`src/rtl/alu_arbiter_if.sv`:
```
// Bundles the two request channels, two response channels and the ALU port of the arbiter.
// Latency: none, signal container only.
// Backpressure: valid/ready on both request and response channels.
interface alu_arbiter_if;
    // requester 0
    logic        req0_valid;
    logic        req0_ready;
    logic [31:0] req0_x;
    logic [31:0] req0_y;
    logic [3:0]  req0_func;
    logic [4:0]  req0_shamt;
    logic        req0_src;
    logic        req0_ac;
    // requester 1
    logic        req1_valid;
    logic        req1_ready;
    logic [31:0] req1_x;
    logic [31:0] req1_y;
    logic [3:0]  req1_func;
    logic [4:0]  req1_shamt;
    logic        req1_src;
    logic        req1_ac;
    // shared ALU
    logic        alu_op;
    logic        alu_src;
    logic        alu_ac;
    logic [31:0] alu_x;
    logic [31:0] alu_y;
    logic [3:0]  alu_func;
    logic [4:0]  alu_shamt;
    logic [31:0] alu_out;
    logic        alu_carry;
    logic        alu_zero;
    logic        alu_ovf;
    logic        alu_sign;
    // responses
    logic        rsp0_valid;
    logic        rsp0_ready;
    logic        rsp1_valid;
    logic        rsp1_ready;
    logic [31:0] rsp_out;
    logic [3:0]  rsp_flags;

    // arbiter side
    modport slave (
        input  req0_valid, req0_x, req0_y, req0_func, req0_shamt, req0_src, req0_ac,
        output req0_ready,
        input  req1_valid, req1_x, req1_y, req1_func, req1_shamt, req1_src, req1_ac,
        output req1_ready,
        output alu_op, alu_src, alu_ac, alu_x, alu_y, alu_func, alu_shamt,
        input  alu_out, alu_carry, alu_zero, alu_ovf, alu_sign,
        output rsp0_valid, rsp1_valid, rsp_out, rsp_flags,
        input  rsp0_ready, rsp1_ready
    );

    // requesters plus ALU side
    modport master (
        output req0_valid, req0_x, req0_y, req0_func, req0_shamt, req0_src, req0_ac,
        input  req0_ready,
        output req1_valid, req1_x, req1_y, req1_func, req1_shamt, req1_src, req1_ac,
        input  req1_ready,
        input  alu_op, alu_src, alu_ac, alu_x, alu_y, alu_func, alu_shamt,
        output alu_out, alu_carry, alu_zero, alu_ovf, alu_sign,
        input  rsp0_valid, rsp1_valid, rsp_out, rsp_flags,
        output rsp0_ready, rsp1_ready
    );
endinterface

```
`src/rtl/alu_arbiter.sv`:
```
// Round-robin sharing of one ALU between two requesters; latches operands, drives the ALU, returns result+flags.
// Latency: accept edge -> EXEC_CYCLES cycles of alu_op -> response valid the following cycle.
// Backpressure: response held stable until rspN_ready; no request is accepted until the response is consumed.
module alu_arbiter #(
    parameter int unsigned EXEC_CYCLES = 1
) (
    input  logic          clk,
    input  logic          rst,
    alu_arbiter_if.slave  bus
);

    typedef enum logic [1:0] {
        IDLE = 2'd0,
        EXEC = 2'd1,
        RESP = 2'd2
    } state_t;

    localparam logic [3:0] CNT_LOAD = 4'(EXEC_CYCLES - 1);
    localparam logic [3:0] FUNC_ADD = 4'b0000;
    localparam logic [3:0] FUNC_MAX = 4'b1001;

    state_t      state;
    state_t      state_nxt;

    logic        rr_ptr;
    logic        owner;
    logic [3:0]  cnt;

    logic [31:0] x_q;
    logic [31:0] y_q;
    logic [3:0]  func_q;
    logic [4:0]  shamt_q;
    logic        src_q;
    logic        ac_q;

    logic [31:0] res_q;
    logic [3:0]  flags_q;

    logic        req_any;
    logic        win;
    logic        accept;
    logic        capture;
    logic        is_add;
    logic        is_undef;
    logic [3:0]  flags_cap;

    // Pick a winner among the valid requesters; rr_ptr breaks ties.
    always_comb begin
        req_any = 1'b0;
        win     = 1'b0;
        if (bus.req0_valid && bus.req1_valid) begin
            req_any = 1'b1;
            win     = rr_ptr;
        end else if (bus.req1_valid) begin
            req_any = 1'b1;
            win     = 1'b1;
        end else if (bus.req0_valid) begin
            req_any = 1'b1;
            win     = 1'b0;
        end
    end

    // Only add forms produce meaningful carry/overflow; undefined register-form codes report no flags.
    always_comb begin
        is_add   = (!src_q && (func_q == FUNC_ADD)) || (src_q && !ac_q);
        is_undef = !src_q && (func_q > FUNC_MAX);
        if (is_undef) begin
            flags_cap = 4'b0000;
        end else begin
            flags_cap = {bus.alu_carry & is_add, bus.alu_zero, bus.alu_ovf & is_add, bus.alu_sign};
        end
    end

    // State register.
    always_ff @(posedge clk) begin
        if (rst) begin
            state <= IDLE;
        end else begin
            state <= state_nxt;
        end
    end

    // Next-state and all handshake/ALU outputs; ALU inputs are zero outside EXEC.
    always_comb begin
        state_nxt      = state;
        accept         = 1'b0;
        capture        = 1'b0;
        bus.req0_ready = 1'b0;
        bus.req1_ready = 1'b0;
        bus.alu_op     = 1'b0;
        bus.alu_src    = 1'b0;
        bus.alu_ac     = 1'b0;
        bus.alu_x      = 32'd0;
        bus.alu_y      = 32'd0;
        bus.alu_func   = 4'd0;
        bus.alu_shamt  = 5'd0;
        bus.rsp0_valid = 1'b0;
        bus.rsp1_valid = 1'b0;
        bus.rsp_out    = 32'd0;
        bus.rsp_flags  = 4'd0;
        case (state)
            IDLE: begin
                if (req_any) begin
                    accept         = 1'b1;
                    bus.req0_ready = !win;
                    bus.req1_ready = win;
                    state_nxt      = EXEC;
                end
            end
            EXEC: begin
                bus.alu_op    = 1'b1;
                bus.alu_src   = src_q;
                bus.alu_ac    = ac_q;
                bus.alu_x     = x_q;
                bus.alu_y     = y_q;
                bus.alu_func  = func_q;
                bus.alu_shamt = shamt_q;
                if (cnt == 4'd0) begin
                    capture   = 1'b1;
                    state_nxt = RESP;
                end
            end
            RESP: begin
                bus.rsp0_valid = !owner;
                bus.rsp1_valid = owner;
                bus.rsp_out    = res_q;
                bus.rsp_flags  = flags_q;
                if ((!owner && bus.rsp0_ready) || (owner && bus.rsp1_ready)) begin
                    state_nxt = IDLE;
                end
            end
            default: begin
                state_nxt = IDLE;
            end
        endcase
    end

    // Latch the winner's operands and flip priority to the other requester.
    always_ff @(posedge clk) begin
        if (rst) begin
            rr_ptr  <= 1'b0;
            owner   <= 1'b0;
            x_q     <= 32'd0;
            y_q     <= 32'd0;
            func_q  <= 4'd0;
            shamt_q <= 5'd0;
            src_q   <= 1'b0;
            ac_q    <= 1'b0;
        end else if (accept) begin
            rr_ptr  <= ~win;
            owner   <= win;
            x_q     <= win ? bus.req1_x     : bus.req0_x;
            y_q     <= win ? bus.req1_y     : bus.req0_y;
            func_q  <= win ? bus.req1_func  : bus.req0_func;
            shamt_q <= win ? bus.req1_shamt : bus.req0_shamt;
            src_q   <= win ? bus.req1_src   : bus.req0_src;
            ac_q    <= win ? bus.req1_ac    : bus.req0_ac;
        end
    end

    // Settle counter: loaded on accept, counts down through EXEC.
    always_ff @(posedge clk) begin
        if (rst) begin
            cnt <= 4'd0;
        end else if (accept) begin
            cnt <= CNT_LOAD;
        end else if ((state == EXEC) && (cnt != 4'd0)) begin
            cnt <= cnt - 4'd1;
        end
    end

    // Capture result and masked flags on the last EXEC cycle.
    always_ff @(posedge clk) begin
        if (rst) begin
            res_q   <= 32'd0;
            flags_q <= 4'd0;
        end else if (capture) begin
            res_q   <= bus.alu_out;
            flags_q <= flags_cap;
        end
    end

endmodule

```
`src/flat_wrapper.sv`:
```
// flat-port wrapper written by rule: the top's interface ports become plain ports
module alu_arbiter_flat 
#(
    parameter int unsigned EXEC_CYCLES = 1
)
  (clk, rst, bus_req0_valid, bus_req0_x, bus_req0_y, bus_req0_func, bus_req0_shamt, bus_req0_src, bus_req0_ac, bus_req0_ready, bus_req1_valid, bus_req1_x, bus_req1_y, bus_req1_func, bus_req1_shamt, bus_req1_src, bus_req1_ac, bus_req1_ready, bus_alu_op, bus_alu_src, bus_alu_ac, bus_alu_x, bus_alu_y, bus_alu_func, bus_alu_shamt, bus_alu_out, bus_alu_carry, bus_alu_zero, bus_alu_ovf, bus_alu_sign, bus_rsp0_valid, bus_rsp1_valid, bus_rsp_out, bus_rsp_flags, bus_rsp0_ready, bus_rsp1_ready);
  alu_arbiter_if bus_i ();
  input  logic clk;
  input  logic rst;
  input wire logic [$bits(bus_i.req0_valid)-1:0] bus_req0_valid;
  input wire logic [$bits(bus_i.req0_x)-1:0] bus_req0_x;
  input wire logic [$bits(bus_i.req0_y)-1:0] bus_req0_y;
  input wire logic [$bits(bus_i.req0_func)-1:0] bus_req0_func;
  input wire logic [$bits(bus_i.req0_shamt)-1:0] bus_req0_shamt;
  input wire logic [$bits(bus_i.req0_src)-1:0] bus_req0_src;
  input wire logic [$bits(bus_i.req0_ac)-1:0] bus_req0_ac;
  output wire logic [$bits(bus_i.req0_ready)-1:0] bus_req0_ready;
  input wire logic [$bits(bus_i.req1_valid)-1:0] bus_req1_valid;
  input wire logic [$bits(bus_i.req1_x)-1:0] bus_req1_x;
  input wire logic [$bits(bus_i.req1_y)-1:0] bus_req1_y;
  input wire logic [$bits(bus_i.req1_func)-1:0] bus_req1_func;
  input wire logic [$bits(bus_i.req1_shamt)-1:0] bus_req1_shamt;
  input wire logic [$bits(bus_i.req1_src)-1:0] bus_req1_src;
  input wire logic [$bits(bus_i.req1_ac)-1:0] bus_req1_ac;
  output wire logic [$bits(bus_i.req1_ready)-1:0] bus_req1_ready;
  output wire logic [$bits(bus_i.alu_op)-1:0] bus_alu_op;
  output wire logic [$bits(bus_i.alu_src)-1:0] bus_alu_src;
  output wire logic [$bits(bus_i.alu_ac)-1:0] bus_alu_ac;
  output wire logic [$bits(bus_i.alu_x)-1:0] bus_alu_x;
  output wire logic [$bits(bus_i.alu_y)-1:0] bus_alu_y;
  output wire logic [$bits(bus_i.alu_func)-1:0] bus_alu_func;
  output wire logic [$bits(bus_i.alu_shamt)-1:0] bus_alu_shamt;
  input wire logic [$bits(bus_i.alu_out)-1:0] bus_alu_out;
  input wire logic [$bits(bus_i.alu_carry)-1:0] bus_alu_carry;
  input wire logic [$bits(bus_i.alu_zero)-1:0] bus_alu_zero;
  input wire logic [$bits(bus_i.alu_ovf)-1:0] bus_alu_ovf;
  input wire logic [$bits(bus_i.alu_sign)-1:0] bus_alu_sign;
  output wire logic [$bits(bus_i.rsp0_valid)-1:0] bus_rsp0_valid;
  output wire logic [$bits(bus_i.rsp1_valid)-1:0] bus_rsp1_valid;
  output wire logic [$bits(bus_i.rsp_out)-1:0] bus_rsp_out;
  output wire logic [$bits(bus_i.rsp_flags)-1:0] bus_rsp_flags;
  input wire logic [$bits(bus_i.rsp0_ready)-1:0] bus_rsp0_ready;
  input wire logic [$bits(bus_i.rsp1_ready)-1:0] bus_rsp1_ready;
  assign bus_i.req0_valid = bus_req0_valid;
  assign bus_i.req0_x = bus_req0_x;
  assign bus_i.req0_y = bus_req0_y;
  assign bus_i.req0_func = bus_req0_func;
  assign bus_i.req0_shamt = bus_req0_shamt;
  assign bus_i.req0_src = bus_req0_src;
  assign bus_i.req0_ac = bus_req0_ac;
  assign bus_req0_ready = bus_i.req0_ready;
  assign bus_i.req1_valid = bus_req1_valid;
  assign bus_i.req1_x = bus_req1_x;
  assign bus_i.req1_y = bus_req1_y;
  assign bus_i.req1_func = bus_req1_func;
  assign bus_i.req1_shamt = bus_req1_shamt;
  assign bus_i.req1_src = bus_req1_src;
  assign bus_i.req1_ac = bus_req1_ac;
  assign bus_req1_ready = bus_i.req1_ready;
  assign bus_alu_op = bus_i.alu_op;
  assign bus_alu_src = bus_i.alu_src;
  assign bus_alu_ac = bus_i.alu_ac;
  assign bus_alu_x = bus_i.alu_x;
  assign bus_alu_y = bus_i.alu_y;
  assign bus_alu_func = bus_i.alu_func;
  assign bus_alu_shamt = bus_i.alu_shamt;
  assign bus_i.alu_out = bus_alu_out;
  assign bus_i.alu_carry = bus_alu_carry;
  assign bus_i.alu_zero = bus_alu_zero;
  assign bus_i.alu_ovf = bus_alu_ovf;
  assign bus_i.alu_sign = bus_alu_sign;
  assign bus_rsp0_valid = bus_i.rsp0_valid;
  assign bus_rsp1_valid = bus_i.rsp1_valid;
  assign bus_rsp_out = bus_i.rsp_out;
  assign bus_rsp_flags = bus_i.rsp_flags;
  assign bus_i.rsp0_ready = bus_rsp0_ready;
  assign bus_i.rsp1_ready = bus_rsp1_ready;
  alu_arbiter #(.EXEC_CYCLES(EXEC_CYCLES)) u_core (.clk(clk), .rst(rst), .bus(bus_i));
endmodule
```
`config.mk`:
```
export PLATFORM = ihp-sg13g2
export DESIGN_NAME = alu_arbiter_flat
export DESIGN_NICKNAME = d
export VERILOG_FILES = /design/src/rtl/alu_arbiter_if.sv /design/src/rtl/alu_arbiter.sv /design/src/flat_wrapper.sv
export SDC_FILE = /design/constraint.sdc
export NUM_CORES = 1
export LEC_CHECK = 0
export BUFFER_PORTS_ARGS = -buffer_cell sg13g2_buf_4
export CAP_MARGIN = 40
export CELL_PAD_IN_SITES_DETAIL_PLACEMENT = 1
export CELL_PAD_IN_SITES_GLOBAL_PLACEMENT = 2
export CORE_MARGIN = 25
export CORE_UTILIZATION = 32
export DETAILED_ROUTE_END_ITERATION = 6
export PLACE_DENSITY_LB_ADDON = 0.15
export SYNTH_ARGS = -nofsm -noshare
export SYNTH_HDL_FRONTEND = slang
export SYNTH_SLANG_ARGS = --single-unit
```
`constraint.sdc`:
```
create_clock -name clk -period 3.25 [get_ports clk]
set_input_delay 0.1625 -clock clk [delete_from_list [all_inputs] [get_ports clk]]
set_output_delay 0.1625 -clock clk [all_outputs]
set_load 0.05 [all_outputs]
```
==> flow_summary_export.csv, run 1 <==
group,metric,value,unit
sta,period_needed,2.21,ns
global_route,grt_pass1_vias,7014,
worst_hold_path,hp-class,"in -> reg",
synthesis,ys_seq_area_share,51.9,%
worst_hold_path,min_path_cells,3,
cells_and_area,fin_nets,1428,
power,leakagePower,1.02,uW
synthesis,yosysWarnings,1,
sta,fin_crit_sh,68.0,%
sta,worstMarginPinSlew,0.461,ns
cells_and_area,syn2layout_area_growth,72.1,%
clocking,clock-sinks,119,
synthesis,syn_area_per_cell,17.0,um2
sta,drv_slew,0,
global_route,grt_pass1_wl,54100,um
place,gp_congestion,0.587,
floorplanning,die_h,237,um
floorplanning,die_area,56400,um2
setup_path,r2r_start,"u_core.state[0]",
worst_hold_path,min_to,"u_core.func_q[3]",
setup_path,r2r_cells,7,
global_route,gr-total-overflow,0,
power,vdd_ir_drop_max,9.59,mV
routing,metal2_length,19500,um
routing,drtIter0Drc,180,
synthesis,synth-seq-cells,119,
run_status,violations,"max-fanout violations",
power,p_per_area,256,nW/um2
cells_and_area,diodes,0,
flow_run,maxCapViolCount,0,
setup_path,critPathLaunchType,"flop",
setup_path,required,3.09,ns
clocking,path_clk_slew,0.03,ns
synthesis,synth_cell_types,30,
place,dpl.hpwl,29800,um
global_route,grt_max_degree,17,
sta,maxSlewHeadroom,81.6,%
synthesis,synth_area_leaders,"dfrbpq_1 (52%), and2_1 (12%), nand2_1 (9.0%), mux2_1 (6.0%), a21o_1 (4.3%)",
clocking,htree_levels,5,
routing,dr.pass1.iters,4,
sta,finalHoldViolCount,0,
sta,rsz0062_at_grt,"no",
sta,setup_viol,0,
synthesis,yosysTopAreaCell,"dfrbpq_1",
global_route,antenna_found_initial,0,
routing,ant_nets,0,
setup_path,reg2reg_to,"u_core.x_q[20]",
place,numPortBuffers,307,
place,placed_cell_area,16400,um2
clocking,ctsResizeCount,0,
floorplanning,core,34600,um2
routing,wl_metal3,17200,um
routing,wl_metal4,405,um
setup_path,cp.arrival,2.05,ns
floorplanning,io_pins,308,
run_status,outcome,"finished with violations",
synthesis,syn_area,11200,um2
routing,dr.max_layer_used,"Metal4",
clocking,clk_path_buf_depth,3,
clocking,cts_tree,"built",
floorplanning,die_w,237,um
floorplanning,taps,0,
routing,drc,0,
setup_path,crit_fanout,8,
floorplanning,row_count,49,
global_route,grtUsageTotal,8.75,%
cells_and_area,fin_area,19300,um2
sta,max_freq,452,MHz
worst_hold_path,min-delay-start,"bus_req0_func[3]",
sta,fanout_violations,1,
synthesis,netlist_instances,663,
clocking,clkLatencyLatePin,0.37,ns
routing,wl_per_cell,29.9,um
clocking,cts_root_buffer,"buf_8",
sta,finClkSkew,0.00319,ns
synthesis,yosys.area.top_type_share,51.9,%
cells_and_area,fillers,2284,
setup_path,crit_path_end_kind,"output port",
routing,via_per_inst,4.88,
setup_path,reg2reg_slack,1.31,ns
sta,finalSetupTns,0,ns
routing,totalWireLength,37200,um
routing,vias,6067,
cells_and_area,drive_gt1_share,29.3,%
setup_path,crit_type,"reg -> out",
floorplanning,start_util,32.5,%
clocking,numCtsBuffers,49,
[state kept, by name, summed over array words and instances, names as in the netlist]
register and flops:
u_core.y_q 32, u_core.src_q 1, u_core.flags_q 4, u_core.cnt 4, u_core.rr_ptr 1, u_core.state 2, u_core.owner 1, u_core.func_q 4
u_core.shamt_q 5, u_core.x_q 32, u_core.res_q 32, u_core.ac_q 1
[worst max path at each step]
stage | start | endpoint | slack [ns]
after floorplan | u_core.state[0] | u_core.x_q[16] | 2.11
after global placement | u_core.state[1] | bus_alu_y[15] | 1.48
after detailed placement | u_core.state[1] | bus_alu_y[16] | 1.38
after CTS | u_core.state[1] | bus_alu_y[16] | 0.95
after global routing | u_core.state[1] | bus_alu_y[16] | 0.81
final | u_core.state[1] | bus_alu_y[16] | 1.04
[through the flow]
step / hold WS (ns) / power [uW] / setup WS, ns / instances / utilization [%]
floorplan: 0.260 / 2570 / 2.11 / 781 / -
global placement: 0.269 / 2830 / 1.48 / 1101 / 47.5
detailed placement: 0.276 / 2840 / 1.38 / 1101 / 47.5
CTS: 0.000817 / 4980 / 0.948 / 1241 / 55.8
global route: 0.000215 / 5130 / 0.806 / 1243 / 55.9
finish: 0.0156 / 4950 / 1.04 / 1243 / 55.9
[synth_stat cells]
| master | count |
|---|---|
| nand2b_2 | 1 |
| and3_1 | 2 |
| buf_8 | 10 |
| nand2b_1 | 4 |
| or2_1 | 2 |
| a22oi_1 | 39 |
| nor2_1 | 3 |
| nand3_1 | 4 |
| buf_1 | 26 |
| buf_2 | 8 |
| mux2_1 | 37 |
| a21o_1 | 38 |
| and2_1 | 152 |
| nand2_1 | 140 |
| xor2_1 | 1 |
| tiehi | 1 |
| nor3_2 | 1 |
| nor4_2 | 2 |
| dfrbpq_1 | 119 |
| o21ai_1 | 3 |
| a21oi_1 | 47 |
| inv_1 | 3 |
| nor2b_1 | 6 |
| and4_1 | 1 |
| nor2_2 | 1 |
| or4_1 | 1 |
| buf_4 | 7 |
| nor3_1 | 2 |
| nand2_2 | 1 |
| nor4_1 | 1 |
[cell families after synthesis]
logic type                synth area share [%]
xor gates and xnor gates                 0.129
and+or+nand+nor                           24.4
AOI/OAI and AO/OA                         12.1
DFF                                       51.9
muxes                                     5.97
buffers and inverters                     5.47
other                                   0.0646
[placed cells by master (no fill, tap or decap), drive strengths merged, types with 37 or more instances in the layout]
master	synthesis	routed
mux2	37	37
tiehi	1	119
dlygate4sd3	0	84
a22oi	39	39
a21o	38	38
nand2	141	141
a21oi	47	47
buf	51	420
dfrbpq	119	119
and2	152	152
[where the power goes]
group	switching, uW	internal, uW
combinational	334	347
clock	584	1460
sequential	50.7	2160
[layer usage]
metal,vias up,GRT usage (%)
Metal2,2699,21.2
Metal4,0,0
Metal5,-,0
Metal1,3332,-
Metal3,36,14.5
[repair_timing]
item                      4_1_cts  5_1_grt
hold buffers                   82        2
hold endpoints to repair       66        2
setup buffers                   0        0
[area by class of cell]
class / instances / area (um2) / share of cell area (%)
Clock inverter: 9 / 49.0 / 0.253
Timing Repair Buffer: 455 / 6300 / 32.5
Clock buffer: 49 / 1500 / 7.77
Tie cell: 119 / 864 / 4.46
Inverter: 3 / 16.3 / 0.0844
Multi-Input combinational cell: 489 / 4790 / 24.7
Sequential cell: 119 / 5830 / 30.1
[worst max-delay path, stage by stage, from the launching register on]
cell      delay [ns]
dfrbpq_1        0.21
nand2b_2        0.14
inv_1           0.13
buf_1           0.21
buf_1           0.16
buf_1           0.18
buf_1           0.19
buf_1           0.19
and2_1          0.13
buf_4           0.13
Note: power is estimated with default switching activity, not from simulation.
==> inputs of run 2 (changes only) <==
--- a/config.mk
+++ b/config.mk
@@ -10,7 +10,7 @@
 export CELL_PAD_IN_SITES_DETAIL_PLACEMENT = 1
 export CELL_PAD_IN_SITES_GLOBAL_PLACEMENT = 2
 export CORE_MARGIN = 25
-export CORE_UTILIZATION = 32
+export CORE_UTILIZATION = 27
 export DETAILED_ROUTE_END_ITERATION = 6
 export PLACE_DENSITY_LB_ADDON = 0.15
 export SYNTH_ARGS = -nofsm -noshare
==> constraint.sdc (replaced) <==
create_clock -name clk -period 1.85 [get_ports clk]
set_input_delay 0.0925 -clock clk [delete_from_list [all_inputs] [get_ports clk]]
set_output_delay 0.0925 -clock clk [all_outputs]
set_load 0.05 [all_outputs]
==> flow_summary_export.csv, run 2 (same netlist as run 1, synthesis figures left out) <==
group,metric,value,unit
run_status,outcome,"finished with violations",
run_status,violations,"negative hold slack, max-fanout violations",
routing,vias,6280,
global_route,grtUsageTotal,7.94,%
routing,totalWireLength,38700,um
clocking,cts.repair_timing.setup_buffer_count,0,
sta,fin_crit_sh,90.5,%
floorplanning,die_h,254,um
power,vdd_ir_drop_max,13.3,mV
sta,rsz0062_at_grt,"no",
routing,drc,0,
routing,drtIter0Drc,224,
cells_and_area,fin_nets,1464,
global_route,grt_pass1_vias,7309,
power,clkPwrFrac,41.4,%
place,gp_congestion,0.588,
routing,ant_nets,0,
cells_and_area,fin_area,19900,um2
clocking,cts_root_buffer,"buf_8",
cells_and_area,final_common_cell,"buf_4",
setup_path,cp_slowest_cell,"dfrbpq_1",
worst_hold_path,hp-class,"in -> reg",
setup_path,cp_common_cell,"buf_2",
setup_path,cp.arrival,1.58,ns
global_route,grt_max_degree,17,
cells_and_area,diodes,0,
power,seqPwrFrac,44.1,%
floorplanning,core,40800,um2
sta,max_freq,597,MHz
sta,hold_ws,-0.00395,ns
sta,postLayoutSetupSlackWorst,0.176,ns
cells_and_area,regArea,5830,um2
place,dpl.hpwl,30500,um
cells_and_area,multi_input_area,4790,um2
floorplanning,io_pins,308,
floorplanning,row_count,53,
routing,dr.max_layer_used,"Metal4",
cells_and_area,top_regs,"u_core.res_q: 32 flops, u_core.x_q: 32 flops, u_core.y_q: 32 flops",
clocking,cts_tree,"built",
setup_path,critPathLaunchType,"flop",
setup_path,cpPeakStageDelay,0.20,ns
setup_path,crit_fanout,8,
cells_and_area,layout_common_cells,"buf_4 (308), and2_1 (152), nand2_1 (140)",
floorplanning,die_w,254,um
place,placed_cell_area,16500,um2
cells_and_area,syn2layout_area_growth,77.4,%
setup_path,crit_type,"reg -> out",
setup_path,required,1.76,ns
cells_and_area,fillers,2741,
clocking,clk_path_buf_depth,3,
power,pwr-share-comb,14.5,%
clocking,path_clk_slew,0.02,ns
routing,wl_per_cell,30.2,um
routing,dr.pass1.iters,4,
place,post-place-ws,0.434,ns
place,numPortBuffers,307,
clocking,clkLatencyLatePin,0.37,ns
sta,setup_viol,0,
sta,worstMarginPinSlew,0.425,ns
routing,wl_metal4,316,um
global_route,grt_pass1_wl,56600,um
sta,finalHoldViolCount,1,
global_route,antenna_found_initial,0,
clocking,clock-sinks,119,
sta,maxSlewHeadroom,83.1,%
power,leakagePower,1.38,uW
routing,via_per_inst,4.91,
sta,finClkSkew,0.00823,ns
flow_run,maxCapViolCount,0,
setup_path,cp_cell_sequence,"nand2b_2 > inv_1 > buf_2 > buf_2 > buf_1 > and2_1 > buf_4",
cells_and_area,drive_gt1_share,29.4,%
power,intPower,7050,uW
clocking,htree_levels,5,
sta,period_needed,1.67,ns
power,switchingPower,1750,uW
floorplanning,die_area,64500,um2
floorplanning,taps,0,
sta,finalSetupTns,0,ns
routing,metal2_length,19900,um
power,p_per_area,441,nW/um2
power,sw_frac_of_total,19.9,%
routing,wl_metal3,18400,um
floorplanning,start_util,27.6,%
clocking,numCtsBuffers,49,
sta,drv_slew,0,
sta,fanout_violations,1,
setup_path,crit_path_end_kind,"output port",
global_route,gr-total-overflow,0,
## run 2: changes by cell type in the layout (fill, tap and decap cells not counted)
| cell | previous run | this run |
|---|---|---|
| buf_8 | 33 | 35 |
| dlygate4sd3_1 | 84 | 115 |
| buf_4 | 307 | 308 |
| buf_2 | 2 | 11 |
| buf_1 | 62 | 55 |
## run 2: area by class of cell
class | count | area share (%)
clock buffer | 49 | 7.54
clock inverter | 9 | 0.246
inverter | 3 | 0.0819
multi-input combinational | 489 | 24.0
sequential | 119 | 29.2
tie | 119 | 4.33
timing repair buffer | 491 | 34.6
## run 2: per-stage QoR
stage	utilization [%]	instances	total power (uW)
2_1_floorplan	-	781	4510
3_3_place_gp	40.5	1106	5010
3_5_place_dp	40.5	1106	5020
4_1_cts	48.9	1278	8870
5_1_grt	48.9	1279	9160
6_report	48.9	1279	8800
## run 2: per-layer routing
metal	vias to the layer above	global-route usage (%)
Metal5	-	0
Metal4	0	0.160
Metal3	22	13.4
Metal2	2844	18.7
Metal1	3414	-
## run 2: worst paths after layout
check        depth (start not counted)       startpoint             end  slack, ns
max                                  7  u_core.state[1]   bus_alu_y[27]       0.18
min reg2reg                          2   u_core.x_q[18]  u_core.x_q[18]       0.28
min                                  3      bus_req1_ac     u_core.ac_q     -0.004
max reg2reg                          7  u_core.state[0]  u_core.x_q[22]       0.23
## run 2: worst max-delay path: cells and delay by family, from the launching register on
family,cells,cell delay (ns)
buffers and inverters,5,0.74
flip-flops,1,0.20
AND/OR/NAND/NOR,2,0.26
## run 2: power by group through the flow
| stage | clock [uW] | combinational (uW) | sequential, uW |
|---|---|---|---|
| final | 3640 | 1270 | 3890 |
| after global routing | 3860 | 1390 | 3910 |
| after CTS | 3700 | 1290 | 3890 |
| after detailed placement | 0 | 1100 | 3920 |
| after global placement | 0 | 1090 | 3910 |
| after floorplan | 0 | 633 | 3880 |
## run 2: repair_timing
item,4_1_cts,5_1_grt
resized for setup,0,1
setup endpoints to repair,0,14
hold endpoints to repair,78,1
hold buffers,114,1
==> inputs of run 3 (changes only) <==
--- a/config.mk
+++ b/config.mk
@@ -11,6 +11,7 @@
 export CELL_PAD_IN_SITES_GLOBAL_PLACEMENT = 2
 export CORE_MARGIN = 25
 export CORE_UTILIZATION = 27
+export CTS_BUF_LIST = sg13g2_buf_16
 export DETAILED_ROUTE_END_ITERATION = 6
 export PLACE_DENSITY_LB_ADDON = 0.15
 export SYNTH_ARGS = -nofsm -noshare
==> flow_summary_export.csv, run 3 (same netlist as run 1, synthesis figures left out) <==
group,metric,value,unit
run_status,outcome,"finished with violations",
run_status,violations,"max-fanout violations",
global_route,grt_max_degree,17,
setup_path,reg2reg_slack,0.27,ns
power,sw_frac_of_total,19.2,%
setup_path,crit_type,"reg -> out",
clocking,cts.repair_timing.setup_buffer_count,0,
cells_and_area,diodes,0,
cells_and_area,top_regs,"u_core.res_q: 32 flops, u_core.x_q: 32 flops, u_core.y_q: 32 flops",
routing,ant_nets,0,
setup_path,crit_fanout,8,
floorplanning,die_area,64500,um2
floorplanning,core,40800,um2
setup_path,cp_cell_sequence,"nand2b_2 > inv_1 > buf_1 > buf_2 > buf_1 > and2_1 > buf_4",
sta,fin_crit_sh,89.4,%
cells_and_area,syn2layout_area_growth,75.8,%
routing,dr.pass1.iters,4,
floorplanning,io_pins,308,
sta,setup_viol,0,
place,dpl.hpwl,30500,um
setup_path,cp_common_cell,"buf_1",
place,gp_congestion,0.588,
sta,drv_slew,0,
global_route,grt_pass1_vias,7000,
setup_path,reg2reg_to,"u_core.x_q[29]",
setup_path,critPathLaunchType,"flop",
worst_hold_path,min_to,"u_core.x_q[20]",
worst_hold_path,min_path_cells,3,
floorplanning,die_h,254,um
clocking,clk_path_buf_depth,3,
clocking,hold_buffers,60,
setup_path,cpPeakStageDelay,0.20,ns
floorplanning,die_w,254,um
clocking,cts_root_buffer,"buf_16",
worst_hold_path,min-delay-start,"bus_req0_x[20]",
cells_and_area,final_common_cell,"buf_4",
global_route,metal3_usage,13.4,%
routing,drc,0,
power,clkPwrFrac,50.3,%
sta,fanout_violations,1,
power,intPower,8240,uW
global_route,grt_pass1_wl,55100,um
global_route,gr-total-overflow,0,
flow_run,maxCapViolCount,0,
sta,finalHoldViolCount,0,
clocking,path_clk_slew,0.02,ns
cells_and_area,drive_gt1_share,30.6,%
place,numPortBuffers,307,
sta,finalSetupTns,0,ns
routing,vias,6082,
power,vdd_ir_drop_max,10.8,mV
cells_and_area,multi_input_area,4790,um2
cells_and_area,fillers,2707,
floorplanning,taps,0,
clocking,cts_tree,"built",
setup_path,critPathTopFamily,"buffers and inverters",
clocking,clock-sinks,119,
global_route,use_metal2,18.1,%
setup_path,r2r_start,"u_core.state[0]",
clocking,clkLatencyLatePin,0.29,ns
global_route,antenna_found_initial,0,
worst_hold_path,hp-class,"in -> reg",
routing,wl_per_cell,30.9,um
sta,worstMarginPinSlew,0.425,ns
cells_and_area,regArea,5830,um2
global_route,grt.metal4_usage,0,%
sta,max_freq,604,MHz
setup_path,r2r_cells,7,
clocking,numCtsBuffers,49,
routing,via_per_inst,4.97,
floorplanning,start_util,27.6,%
routing,drtIter0Drc,233,
routing,totalWireLength,37800,um
global_route,grtUsageTotal,7.77,%
cells_and_area,fin_nets,1409,
sta,rsz0062_at_grt,"no",
setup_path,cp_slowest_cell,"dfrbpq_1",
power,p_per_area,516,nW/um2
cells_and_area,fin_util,48.5,%
setup_path,cp.arrival,1.56,ns
clocking,htree_levels,5,
setup_path,critPathBufInv,5,
sta,maxSlewHeadroom,83.0,%
floorplanning,row_count,53,
sta,period_needed,1.65,ns
power,switchingPower,1960,uW
cells_and_area,layout_common_cells,"buf_4 (308), and2_1 (152), nand2_1 (140)",
sta,finClkSkew,0.00638,ns
setup_path,required,1.76,ns
clocking,ctsResizeCount,0,
power,leakagePower,1.41,uW
setup_path,path_depth,7,
power,pwr-share-comb,11.5,%
global_route,top_usage_layer,"Metal2",
power,seqPwrFrac,38.1,%
setup_path,crit_path_end_kind,"output port",
## run 3: changes by cell type in the layout (fill, tap and decap cells not counted)
cell           change
buf_16            +33
buf_8             -33
dlygate4sd3_1     -55
buf_2              -1
buf_1              +1
## run 3: how the worst max path moves through the flow
stage | start | to | slack [ns]
floorplan | u_core.state[0] | u_core.x_q[16] | 0.71
global placement | bus_req0_valid | u_core.y_q[14] | 0.45
detailed placement | bus_req0_valid | u_core.y_q[13] | 0.43
CTS | u_core.state[1] | bus_alu_y[25] | 0.12
global route | u_core.state[1] | bus_alu_shamt[3] | 0.01
finish | u_core.state[1] | bus_alu_shamt[3] | 0.20
## run 3: area by class of cell
type	count	area share (%)
timing repair buffer	436	30.3
inverter	3	0.0826
multi-input combinational	489	24.2
clock buffer	49	11.2
tie	119	4.37
sequential	119	29.5
clock inverter	9	0.248
## run 3: routing by layer
layer | wire length, um | vias up
Metal5 | 0 | -
Metal4 | 151 | 0
Metal3 | 18400 | 22
Metal2 | 19200 | 2765
Metal1 | - | 3295
## run 3: power by group through the flow
stage	Combinational, uW	Sequential, uW	Clock, uW
floorplan	633	3880	0
global placement	1090	3910	0
detailed placement	1100	3920	0
CTS	1200	3890	5190
global route	1290	3910	5350
finish	1180	3890	5130
## run 3: tightest hold or removal path: stages
cell     delay (ns)
buf_4          0.06
a22oi_1        0.06
nand2_1        0.06
## run 3: per-stage QoR
step | setup slack, ns | hold slack, ns | std cells | power [uW] | area (um2)
after global routing | 0.0124 | 0.00474 | 1224 | 10600 | 19800
final | 0.196 | 0.0220 | 1224 | 10200 | 19800
after CTS | 0.122 | 0.00112 | 1224 | 10300 | 19800
after floorplan | 0.705 | 0.198 | 781 | 4510 | 12100
after global placement | 0.453 | 0.264 | 1106 | 5010 | 16500
after detailed placement | 0.434 | 0.262 | 1106 | 5020 | 16500
